**config.mk**
```make
export PLATFORM = ihp-sg13g2
export DESIGN_NAME = ifetch_queue
export DESIGN_NICKNAME = d
export VERILOG_FILES = /design/src/rtl/ifetch_queue_pkg.sv /design/src/rtl/ifetch_queue.sv
export SDC_FILE = /design/constraint.sdc
export NUM_CORES = 1
export LEC_CHECK = 0
export ABC_CLOCK_PERIOD_IN_PS = 1550
export CAP_MARGIN = 10
export CORE_MARGIN = 22
export CORE_UTILIZATION = 61
export DETAILED_ROUTE_END_ITERATION = 6
export DONT_BUFFER_PORTS = 1
export PLACE_DENSITY = 0.92
export SKIP_LAST_GASP = 1
export SLEW_MARGIN = 20
export SYNTH_ARGS = -nofsm -noshare
export SYNTH_HDL_FRONTEND = slang
export SYNTH_SLANG_ARGS = --single-unit
```
**constraint.sdc**
```tcl
create_clock -name clk -period 1.55 [get_ports clk]
set_input_delay 0.31 -clock clk [delete_from_list [all_inputs] [get_ports clk]]
set_output_delay 0.31 -clock clk [all_outputs]
set_load 0.03 [all_outputs]
```
**src/rtl/ifetch_queue_pkg.sv**
```systemverilog
// Shared core types for the fetch/decode boundary; XLEN comes from the core params header.
`ifndef XLEN
`define XLEN 32
`endif

package ifetch_queue_pkg;

  typedef struct packed {
    logic [`XLEN-1:0] pc;
    logic [31:0]      instr;
    logic             fault;
  } fetch_entry_t;

endpackage

```
**src/rtl/ifetch_queue.sv**
```systemverilog
// Instruction fetch queue: circular buffer between fetch and decode, no bypass,
// flush on redirect, asynchronous active-low reset of the pointers only.
module ifetch_queue
  import ifetch_queue_pkg::*;
#(
  parameter int DEPTH = 4
) (
  input  logic                     clk,
  input  logic                     rst,
  input  logic                     flush,
  input  logic                     in_valid,
  output logic                     in_ready,
  input  logic [`XLEN-1:0]         in_pc,
  input  logic [31:0]              in_instr,
  input  logic                     in_fault,
  output logic                     out_valid,
  input  logic                     out_ready,
  output logic [`XLEN-1:0]         out_pc,
  output logic [31:0]              out_instr,
  output logic                     out_fault,
  output logic [$clog2(DEPTH):0]   count
);

  localparam int AW = $clog2(DEPTH);
  localparam logic [AW:0] DEPTH_C = (AW+1)'(DEPTH);

  fetch_entry_t mem [DEPTH];
  fetch_entry_t entry_in;
  fetch_entry_t entry_out;

  logic [AW:0] wr_ptr, rd_ptr;
  logic [AW:0] wr_nxt, rd_nxt;
  logic        full, empty, push, pop;

  // Extra pointer MSB tells full from empty when the indexes coincide.
  assign full  = (wr_ptr[AW] != rd_ptr[AW]) && (wr_ptr[AW-1:0] == rd_ptr[AW-1:0]);
  assign empty = (wr_ptr == rd_ptr);

  assign in_ready  = !full;
  assign out_valid = !empty;

  assign push = in_valid & in_ready & !flush;
  assign pop  = out_valid & out_ready & !flush;

  assign entry_in = '{pc: in_pc, instr: in_instr, fault: in_fault};

  always_comb begin
    wr_nxt = wr_ptr + {{AW{1'b0}}, push};
    rd_nxt = rd_ptr + {{AW{1'b0}}, pop};
    if (flush) begin
      wr_nxt = '0;
      rd_nxt = '0;
    end
  end

  always_ff @(posedge clk or negedge rst) begin
    if (!rst) begin
      wr_ptr <= '0;
      rd_ptr <= '0;
      count  <= '0;
    end else begin
      wr_ptr <= wr_nxt;
      rd_ptr <= rd_nxt;
      count  <= wr_nxt - rd_nxt;
    end
  end

  // Storage is never reset; contents are don't-care while out_valid is low.
  always_ff @(posedge clk) begin
    if (push) begin
      mem[wr_ptr[AW-1:0]] <= entry_in;
    end
  end

  assign entry_out = mem[rd_ptr[AW-1:0]];
  assign out_pc    = entry_out.pc;
  assign out_instr = entry_out.instr;
  assign out_fault = entry_out.fault;

  always_ff @(posedge clk) begin
    if (rst) begin
      assert (!(push && full));
      assert (!(pop && empty));
      assert (count <= DEPTH_C);
    end
  end

endmodule

```
Word-level counts from Yosys, hierarchy flattened
Memory sizes are Yosys's and may differ from the RTL's. Cells that the tools add are included.

Memories: 1. Register bits: 9. RAM bits: 260. Output and inout bits: 70. Word-level logic and storage cells: 22.

Memory list: mem (words 4, bits a word 65, rd ports 1, clocked after memory_dff 0, wr ports 1, RTL line ifetch_queue.sv:27) `fetch_entry_t mem [DEPTH];`.

Add/subtract/negate cells: 3. Multiplexer cells: 4. Reductions and logical operators: 4. Bitwise logic cells: 4. Equal/unequal tests: 3.

Operator list (count): 3-bit by 1-bit adder with 3-bit output (2); 3-bit two-way mux (2); 1-bit AND (4); 3-bit equality test (1); 1-bit logical NOT (3); 3-bit subtractor (1); 2-bit equality test (1); 1-bit two-way mux (2); 1-bit logical AND (1); 1-bit inequality test (1).

Logic depth before layout (Yosys ltp)
Gate-level depths: netlist (run 1).

Depth in word-level cells: 8. Gate-level depth with buffers: 9. Gate-level depth less buffers: 8.

Worst setup path before layout (run 1)
OpenSTA, ideal clock, no wires.

Path kind: register -> output. Start: register rd_ptr[0]. End: output out_instr[10]. Cell stages (with the launch flop): 5. Path buffers: 3. Arrival time: 1123 ps. Path slack: 117 ps. Cells stage by stage: dfrbpq_1 -> buf_8 -> buf_1 -> buf_2 -> mux4_1.

Word-level cells in the longest chain between the ends: 1.

RTL lines: start: declaration (RTL line ifetch_queue.sv:31) `logic [AW:0] wr_ptr, rd_ptr;`; start signal: assignment (RTL line ifetch_queue.sv:63) `rd_ptr <= rd_nxt;`; memory 4 x 65 bit; end: declaration (RTL line ifetch_queue.sv:19) `output logic [31:0] out_instr,`.

Every way passes these cells.

Final worst setup path (run 1)
Start: register rd_ptr[1]. End: output out_instr[17].

Same word-level chain as after synthesis.

==> results.py, run 1 <==
metrics = {
    "run_status": {
        "status": "completed",
    },
    "routing": {
        "vias": 6354,
        "drc": 0,
        "routed_wl_um": 38000,
        "vias_per_cell": 6.09,
        "drt_first_pass_iters": 4,
        "route.detailed.wl_per_inst_um": 36.4,
        "wl_metal2_um": 21500,
        "drtIter0Drc": 263,
        "wl_metal4_um": 392,
        "metal3_length_um": 16100,
        "final_antenna_net_count": 0,
    },
    "setup_path": {
        "r2r-end": "count[2]$_DFF_PN0_",
        "critPathLaunchType": "flip-flop",
        "max_stage_delay_ns": 0.24,
        "crit_family": "buffers and inverters",
        "path_cells": "buf_4 -> buf_4 -> mux4_1 -> buf_4",
        "crit_arrival_ns": 1.17,
        "cp_common_cell": "buf_4",
        "reg2reg_slack_ns": 0.13,
        "crit_slowest_cell": "dfrbpq_1",
        "cp_max_fo": 8,
        "path_class": "reg2out",
        "cp.required_ns": 1.24,
        "cp_num_buf_inv": 3,
        "worstRegToRegCells": 8,
        "worstSetupEndpointType": "output port",
        "reg2reg_from": "wr_ptr[2]$_DFF_PN0_",
    },
    "timing": {
        "fin_setup_tns_ns": 0,
        "maxSlewHeadroom_pct": 89.8,
        "drv_fanout": 0,
        "worst_hold_slack_ns": 0.0643,
        "report.final.slew_viol_count": 0,
        "skew_ns": 0.00960,
        "setup_slack_ns": 0.0707,
        "rsz0062_at_grt": "yes",
        "hold_viol_final": 0,
        "finalCriticalPeriod_ns": 1.48,
        "tightest_slew_ns": 0.255,
        "finalCritPeriodShare_pct": 95.4,
        "fmax_mhz": 676,
        "finalSetupViolations": 0,
    },
    "clocking": {
        "cts_buffers": 43,
        "clock_sinks": 269,
        "cts_tree": "built",
        "cts.reportedPaths.clkPinSlew_ns": 0.03,
        "cts.repair_timing.setup_buffer_count": 0,
        "cts_max_path_buffers": 3,
        "h-tree-depth": 3,
        "insertion_delay_ns": 0.31,
        "holdBufCountCts": 0,
        "clockRootBuffer": "buf_8",
    },
    "layout": {
        "antenna_cells": 0,
        "nets": 1109,
        "finish.utilization_pct": 74.3,
        "drive_gt1_share_pct": 12.2,
        "final_cell_mix": "dfrbpq_1, mux2_1, tiehi",
        "area_growth_pct": 19.1,
        "layout_commonest_cell": "dfrbpq_1",
    },
    "synth": {
        "yosysUniqueCellTypes": 30,
        "synth-xor-area-share_pct": 0.601,
        "netlist_area_mm2": 0.0217,
        "yosys-top-cells-area": "dfrbpq_1, mux2_1, mux4_1",
        "yosysWarningCount": 1,
        "synth_top_area_cell": "dfrbpq_1",
        "syn_avg_cell_area_um2": 31.0,
        "ys_seq_area_share_pct": 60.7,
        "yosys-mux-area-fraction_pct": 33.2,
        "netlist_instances": 700,
        "synth_comb_area_leader": "multiplexers",
        "synth-compound-area-share_pct": 0.635,
        "synth-simple-area-share_pct": 1.19,
        "synth-seq-cells": 269,
        "yosysTopAreaCellShare_pct": 60.7,
    },
    "place": {
        "place_ws_ns": 0.0901,
        "portBuffers": 0,
        "gp_congestion": 0.529,
        "hpwl_um": 27400,
    },
    "die": {
        "die-area_mm2": 0.0541,
        "io_pins": 140,
        "die_w_um": 233,
        "nWellTaps": 0,
        "rows": 49,
        "initial_utilization_pct": 62.3,
        "core_area_mm2": 0.0349,
        "die_y_um": 233,
    },
    "worst_hold_path": {
        "worstHoldEndpoint": "count[2]$_DFF_PN0_",
        "holdPathStages": 1,
        "hp-start": "flush",
        "hp-class": "in2reg",
    },
    "pwr": {
        "ir_worst_vdd_uv": 8970,
        "p_leak_nw": 784,
        "finalPower_w": 0.0222,
        "power.density_mw_per_mm2": 857,
    },
    "job": {
        "cap_violations": 0,
    },
    "global_routing": {
        "grt_start_max_net_pins": 10,
        "grt_pass1_vias": 7262,
        "track_usage_pct": 9.22,
        "antenna_found_initial": 0,
        "grt_pass1_wl_um": 56900,
        "gr-total-overflow": 0,
    },
}
==> worst max path at each step <==
stage,startpoint,depth (start not counted),endpoint,slack [ns]
floorplan,rd_ptr[0]$_DFF_PN0_,4,out_instr[10],0.12
global placement,in_valid,6,mem[1][14]$_DFFE_PP_,0.14
detailed placement,rd_ptr[0]$_DFF_PN0_,7,mem[1][15]$_DFFE_PP_,0.09
CTS,rd_ptr[0]$_DFF_PN0_,3,out_instr[22],-0.02
global route,rd_ptr[1]$_DFF_PN0_,4,out_instr[17],-0.02
finish,rd_ptr[1]$_DFF_PN0_,4,out_instr[17],0.07
==> synth_stat cells, drive strengths merged <==
cell type  instances
nand4              1
a21o               2
nor2b              1
nand3b             1
and3               1
nor3               4
xor2               2
mux4              65
dfrbpq           269
mux2             261
buf               48
inv                9
o21ai              4
a21oi              5
nand2              6
nand3              4
nor2               5
xnor2              7
or3                1
tiehi              1
a221oi             1
and2               2
==> per-stage QoR <==
step / area (um^2) / instances
after global placement: 23700 / 994
after CTS: 25800 / 1044
after detailed placement: 23700 / 994
after global routing: 25900 / 1044
after floorplan: 23600 / 959
final: 25900 / 1044
==> layout make-up <==
cell class / count / area [um^2]
Sequential cell: 269 / 13200
Fill cell: 1232 / 8970
Multi-Input combinational cell: 373 / 7740
Clock buffer: 50 / 2050
Tie cell: 260 / 1890
Timing Repair Buffer: 83 / 969
Inverter: 9 / 50.8
==> routing by layer <==
metal	vias up	track usage, %	share of wire, %
Metal1	3315	-	-
Metal4	0	0.0971	1.0
Metal5	-	0	0
Metal3	38	14.0	42
Metal2	3001	23.9	57
==> worst reg2reg max path: cells and delay by family, from the launching register on <==
family / cells / stage delay [ns]
buffers and inverters: 1 / 0.14
AND/OR/NAND/NOR: 2 / 0.34
XOR/XNOR: 1 / 0.17
AO/OA/AOI/OAI: 4 / 0.42
flip-flops: 1 / 0.24
==> cells by family (layout without fill, tap and decap cells) <==
group                     Yosys count  after routing
AOI/OAI and AO/OA                  12             12
xor gates and xnor gates            9              9
buffers and inverters              57            142
DFF                               269            269
muxes                             326            326
other                               1            260
and+or+nand+nor                    26             26
==> power breakdown <==
group / internal (W) / switching (W)
sequential: 0.0120 / 0.000740
clock: 0.00421 / 0.00206
combinational: 0.00174 / 0.00147
==> state kept, by name (all words and copies together) (netlist names) <==
signal,flops
mem,260
count,3
rd_ptr,3
wr_ptr,3
==> what timing repair did <==
| item | 4_1_cts | 5_1_grt |
|---|---|---|
| resized for setup | 17 | 15 |
| setup endpoints to repair | 62 | 59 |
| pin swaps | 0 | 1 |
| endpoints found under the hold margin | 0 | 0 |
(Power assumes the default switching activity.)
==> run 2, diff against run 1 <==
--- a/config.mk
+++ b/config.mk
@@ -11,7 +11,7 @@
 export CORE_UTILIZATION = 61
 export DETAILED_ROUTE_END_ITERATION = 6
 export DONT_BUFFER_PORTS = 1
-export PLACE_DENSITY = 0.92
+export PLACE_DENSITY = 0.91
 export SKIP_LAST_GASP = 1
 export SLEW_MARGIN = 20
 export SYNTH_ARGS = -nofsm -noshare
==> constraint.sdc (replaced) <==
create_clock -name clk -period 1.55 [get_ports clk]
set_input_delay 0.2325 -clock clk [delete_from_list [all_inputs] [get_ports clk]]
set_output_delay 0.2325 -clock clk [all_outputs]
set_load 0.03 [all_outputs]
==> run 2 against run 1 <==
Effect of this change:
- largest cell class unchanged
- routed wire length down 1.0%
- sequential share of layout area about the same
- power down 0.14%
- largest power group unchanged
- register-to-register slack about the same
==> results.py, run 2 (synthesis gave the netlist of run 1 again) <==
metrics = {
    "layout": {
        "area_growth_pct": 19.2,
        "multi_input_area_mm2": 0.00774,
        "seqCellArea_mm2": 0.0132,
        "largest_reg_flops": 260,
        "finish.utilization_pct": 74.3,
        "nFillCells": 1256,
        "drive_gt1_share_pct": 10.5,
        "final_cell_mix": "dfrbpq_1, mux2_1, tiehi",
        "instances_no_fill": 1048,
        "antenna_cells": 0,
        "layout_commonest_cell": "dfrbpq_1",
        "nets": 1113,
    },
    "routing": {
        "route.detailed.wl_per_inst_um": 35.9,
        "wl_metal2_um": 21300,
        "drc": 0,
        "vias_per_cell": 6.15,
        "vias": 6441,
        "drtIter0Drc": 295,
        "metal3_length_um": 15900,
        "wl_metal4_um": 399,
        "final_antenna_net_count": 0,
        "route.top_layer_used": "Metal4",
        "routed_wl_um": 37600,
        "drt_first_pass_iters": 4,
    },
    "timing": {
        "setup_slack_ns": 0.0712,
        "rsz0062_at_grt": "yes",
        "finalCritPeriodShare_pct": 95.4,
        "tightest_slew_ns": 0.271,
        "hold_viol_final": 0,
        "finalSetupViolations": 0,
        "drv_fanout": 0,
        "maxSlewHeadroom_pct": 89.2,
        "fmax_mhz": 676,
        "report.final.slew_viol_count": 0,
        "finalCriticalPeriod_ns": 1.48,
        "skew_ns": 0.0100,
    },
    "setup_path": {
        "cp_max_fo": 8,
        "crit_arrival_ns": 1.25,
        "worstSetupEndpointType": "output port",
        "reg2reg_slack_ns": 0.13,
        "critPathLaunchType": "flip-flop",
        "path_class": "reg2out",
        "cp.required_ns": 1.32,
        "worstRegToRegCells": 7,
    },
    "die": {
        "rows": 49,
        "initial_utilization_pct": 62.3,
        "die-area_mm2": 0.0541,
        "die_y_um": 233,
        "nWellTaps": 0,
        "die_w_um": 233,
        "io_pins": 140,
        "core_area_mm2": 0.0349,
    },
    "clocking": {
        "h-tree-depth": 3,
        "cts_buffers": 43,
        "cts_max_path_buffers": 3,
        "clockRootBuffer": "buf_8",
        "clock_sinks": 269,
        "cts.repair_timing.setup_buffer_count": 0,
        "cts_tree": "built",
        "insertion_delay_ns": 0.30,
        "cts.reportedPaths.clkPinSlew_ns": 0.02,
    },
    "pwr": {
        "power.density_mw_per_mm2": 856,
        "ir_worst_vdd_uv": 6180,
        "finalPower_w": 0.0221,
        "p_leak_nw": 776,
    },
    "place": {
        "portBuffers": 0,
        "dp.cells": 996,
        "gp_congestion": 0.532,
        "place_ws_ns": 0.0896,
        "hpwl_um": 27600,
    },
    "global_routing": {
        "grt_pass1_wl_um": 57500,
        "antenna_found_initial": 0,
        "track_usage_pct": 9.31,
        "grt_pass1_vias": 7256,
        "grt_start_max_net_pins": 10,
        "gr-total-overflow": 0,
    },
    "job": {
        "cap_violations": 0,
    },
    "run_status": {
        "status": "completed",
    },
    "worst_hold_path": {
        "hp-class": "in2async",
    },
}
## run 2: area by class of cell
type                            instances  area share [%]
Sequential cell                       269            50.9
Multi-Input combinational cell        373            29.9
Clock buffer                           50            7.92
Tie cell                              260            7.29
Timing Repair Buffer                   87            3.78
Inverter                                9           0.196
## run 2: through the flow
stage | instance area, um^2 | TNS, ns | hold slack (ns)
detailed placement | 23700 | 0 | 0.288
finish | 25900 | 0 | 0.0337
global route | 25900 | -0.0229 | 0.00340
CTS | 25800 | -0.00221 | 0.0136
global placement | 23700 | 0 | 0.292
floorplan | 23600 | 0 | 0.299
## run 2: per-layer routing
layer / GRT usage [%] / vias up
Metal1: - / 3326
Metal2: 24.2 / 3045
Metal3: 14.1 / 70
Metal4: 0.0485 / 0
Metal5: 0 / -
## run 2: path summary, 6_finish.rpt
| kind | from | endpoint |
|---|---|---|
| worst max-delay path | rd_ptr[0]$_DFF_PN0_ | out_instr[18] |
| worst min-delay path | rst | rd_ptr[1]$_DFF_PN0_ |
| worst max register to register | wr_ptr[1]$_DFF_PN0_ | mem[2][6]$_DFFE_PP_ |
| worst min register to register | mem[2][12]$_DFFE_PP_ | mem[2][12]$_DFFE_PP_ |
| max in group asynchronous | rst | count[0]$_DFF_PN0_ |
| min in group clk | in_instr[19] | mem[3][20]$_DFFE_PP_ |
## run 2: timing repair
| item | in CTS | in global routing |
|---|---|---|
| cloned | 0 | 0 |
| hold buffers | 1 | 1 |
| gates resized for setup | 22 | 8 |
| hold endpoints to repair | 4 | 3 |
| setup endpoints to repair | 53 | 46 |
## run 2: critical path: stages, from the launching register on
cell	delay, ns
dfrbpq_1	0.20
buf_8	0.11
buf_2	0.22
mux4_1	0.31
buf_4	0.11
## run 2: report_power, final
group	internal, W	switching [W]
logic	0.00172	0.00149
registers	0.0120	0.000736
clock network	0.00421	0.00204
total	0.0179	0.00426
==> run 3, diff against run 2 <==
--- a/config.mk
+++ b/config.mk
@@ -7,10 +7,12 @@
 export LEC_CHECK = 0
 export ABC_CLOCK_PERIOD_IN_PS = 1550
 export CAP_MARGIN = 10
+export CORE_ASPECT_RATIO = 0.5
 export CORE_MARGIN = 22
 export CORE_UTILIZATION = 61
 export DETAILED_ROUTE_END_ITERATION = 6
 export DONT_BUFFER_PORTS = 1
+export HOLD_SLACK_MARGIN = 0.08
 export PLACE_DENSITY = 0.91
 export SKIP_LAST_GASP = 1
 export SLEW_MARGIN = 20
==> run 3 against run 2 <==
Effect of this change:
- clock skew up 0.0023 ns
- clock power up 0.8%
- die area up 1.9%
- non-clock buffer count up 58
- largest cell class unchanged
- highest routed layer is now Metal5
==> results.py, run 3 (synthesis gave the netlist of run 1 again) <==
metrics = {
    "run_status": {
        "status": "completed",
    },
    "routing": {
        "drt_first_pass_iters": 4,
        "drtIter0Drc": 281,
        "vias": 6708,
        "drc": 0,
        "route.detailed.wl_per_inst_um": 35.6,
        "routed_wl_um": 39400,
        "vias_per_cell": 6.07,
        "final_antenna_net_count": 0,
    },
    "clocking": {
        "cts_buffers": 43,
        "cts_tree": "built",
        "cts.repair_timing.setup_buffer_count": 0,
        "insertion_delay_ns": 0.30,
        "clock_sinks": 269,
        "h-tree-depth": 3,
        "clockRootBuffer": "buf_8",
        "cts.reportedPaths.clkPinSlew_ns": 0.03,
        "cts_max_path_buffers": 3,
    },
    "setup_path": {
        "cp_common_cell": "buf_4",
        "max_stage_delay_ns": 0.35,
        "worstRegToRegCells": 8,
        "path_class": "reg2out",
        "r2r-end": "count[2]$_DFF_PN0_",
        "crit_slowest_cell": "mux4_1",
        "cp_max_fo": 8,
        "reg2reg_slack_ns": 0.10,
        "cp.required_ns": 1.32,
        "path_cells": "buf_4 -> buf_4 -> mux4_1",
        "crit_path_end": "out_pc[29]",
        "startpoint": "rd_ptr[0]$_DFF_PN0_",
        "reg2reg_from": "wr_ptr[1]$_DFF_PN0_",
        "crit_arrival_ns": 1.25,
        "worstSetupEndpointType": "output port",
        "critPathLaunchType": "flip-flop",
    },
    "timing": {
        "tightest_slew_ns": 0.311,
        "worst_hold_slack_ns": 0.102,
        "hold_viol_final": 0,
        "finalSetupViolations": 0,
        "setup_slack_ns": 0.0640,
        "finalCriticalPeriod_ns": 1.49,
        "maxSlewHeadroom_pct": 87.6,
        "rsz0062_at_grt": "yes",
        "drv_fanout": 0,
        "finalCritPeriodShare_pct": 95.9,
        "skew_ns": 0.0123,
        "report.final.slew_viol_count": 0,
        "fmax_mhz": 673,
    },
    "die": {
        "initial_utilization_pct": 61.6,
        "nWellTaps": 0,
        "die_w_um": 311,
        "io_pins": 140,
        "core_area_mm2": 0.0352,
        "die_y_um": 177,
        "rows": 35,
        "die-area_mm2": 0.0552,
    },
    "layout": {
        "final_cell_mix": "dfrbpq_1, mux2_1, tiehi",
        "largest_reg_flops": 260,
        "antenna_cells": 0,
        "seqCellArea_mm2": 0.0132,
        "area_growth_pct": 24.2,
        "drive_gt1_share_pct": 10.3,
        "layout_commonest_cell": "dfrbpq_1",
        "nets": 1171,
        "multi_input_area_mm2": 0.00774,
        "instances_no_fill": 1106,
        "nFillCells": 1155,
    },
    "job": {
        "cap_violations": 0,
    },
    "worst_hold_path": {
        "holdPathStages": 2,
        "hp-class": "in2reg",
    },
    "pwr": {
        "ir_worst_vdd_uv": 10400,
        "p_leak_nw": 776,
        "power.density_mw_per_mm2": 828,
    },
    "place": {
        "portBuffers": 0,
        "gp_congestion": 0.493,
        "place_ws_ns": 0.118,
        "hpwl_um": 27800,
        "dp.cells": 988,
    },
    "global_routing": {
        "grt_start_max_net_pins": 10,
        "track_usage_pct": 9.30,
        "gr-total-overflow": 0,
        "grt_pass1_wl_um": 59500,
        "antenna_found_initial": 0,
        "grt_pass1_vias": 7574,
    },
}
run 3: cell types whose count changed in the layout (fill, tap and decap cells not counted), sizes merged:
| cell | before | now |
|---|---|---|
| buf | 135 | 128 |
| dlygate4sd3 | 2 | 67 |
run 3: routing by layer:
metal	wire (um)	GRT usage, %	up-vias
Metal3	15200	13.1	63
Metal2	23900	25.5	3204
Metal1	-	-	3439
Metal4	292	0.175	2
Metal5	4	0	-
run 3: per-stage QoR:
step / util (%) / area (um^2) / TNS (ns) / total power [W]
floorplan: - / 23600 / 0 / 0.0151
global placement: 67.2 / 23700 / 0 / 0.0157
detailed placement: 67.2 / 23700 / 0 / 0.0159
CTS: 76.3 / 26900 / -0.0427 / 0.0223
global route: 76.6 / 27000 / -0.0414 / 0.0230
finish: 76.6 / 27000 / 0 / 0.0224
run 3: area by class of cell:
class | count | area share [%]
clock buffers | 50 | 7.60
flip-flops and latches | 269 | 48.8
multi-input cells | 373 | 28.7
tie cells | 260 | 6.99
inverters | 9 | 0.188
repair buffers | 145 | 7.69
run 3: worst min-delay path by stage:
stage | start | slack [ns] | end
4_1_cts | flush | 0.09 | rd_ptr[0]$_DFF_PN0_
6_report | flush | 0.10 | rd_ptr[0]$_DFF_PN0_
2_1_floorplan | mem[1][14]$_DFFE_PP_ | 0.30 | mem[1][14]$_DFFE_PP_
5_1_grt | flush | 0.08 | rd_ptr[0]$_DFF_PN0_
3_5_place_dp | flush | 0.29 | count[2]$_DFF_PN0_
3_3_place_gp | flush | 0.29 | count[2]$_DFF_PN0_
run 3: worst max-delay path: cells and delay by family, from the launching register on:
family	cells	cell delay, ns
multiplexers	1	0.35
flip-flops	1	0.21
buffers and inverters	2	0.39
run 3: power by group:
part           internal (W)  switching [W]
Clock               0.00421        0.00209
Combinational       0.00178        0.00157
Sequential           0.0120       0.000756
run 3: what timing repair did:
action,CTS,global route
gates cloned,0,0
pin swaps,0,0
resized for setup,19,11
hold buffers,67,0
setup endpoints to repair,59,48
hold endpoints to repair,273,0
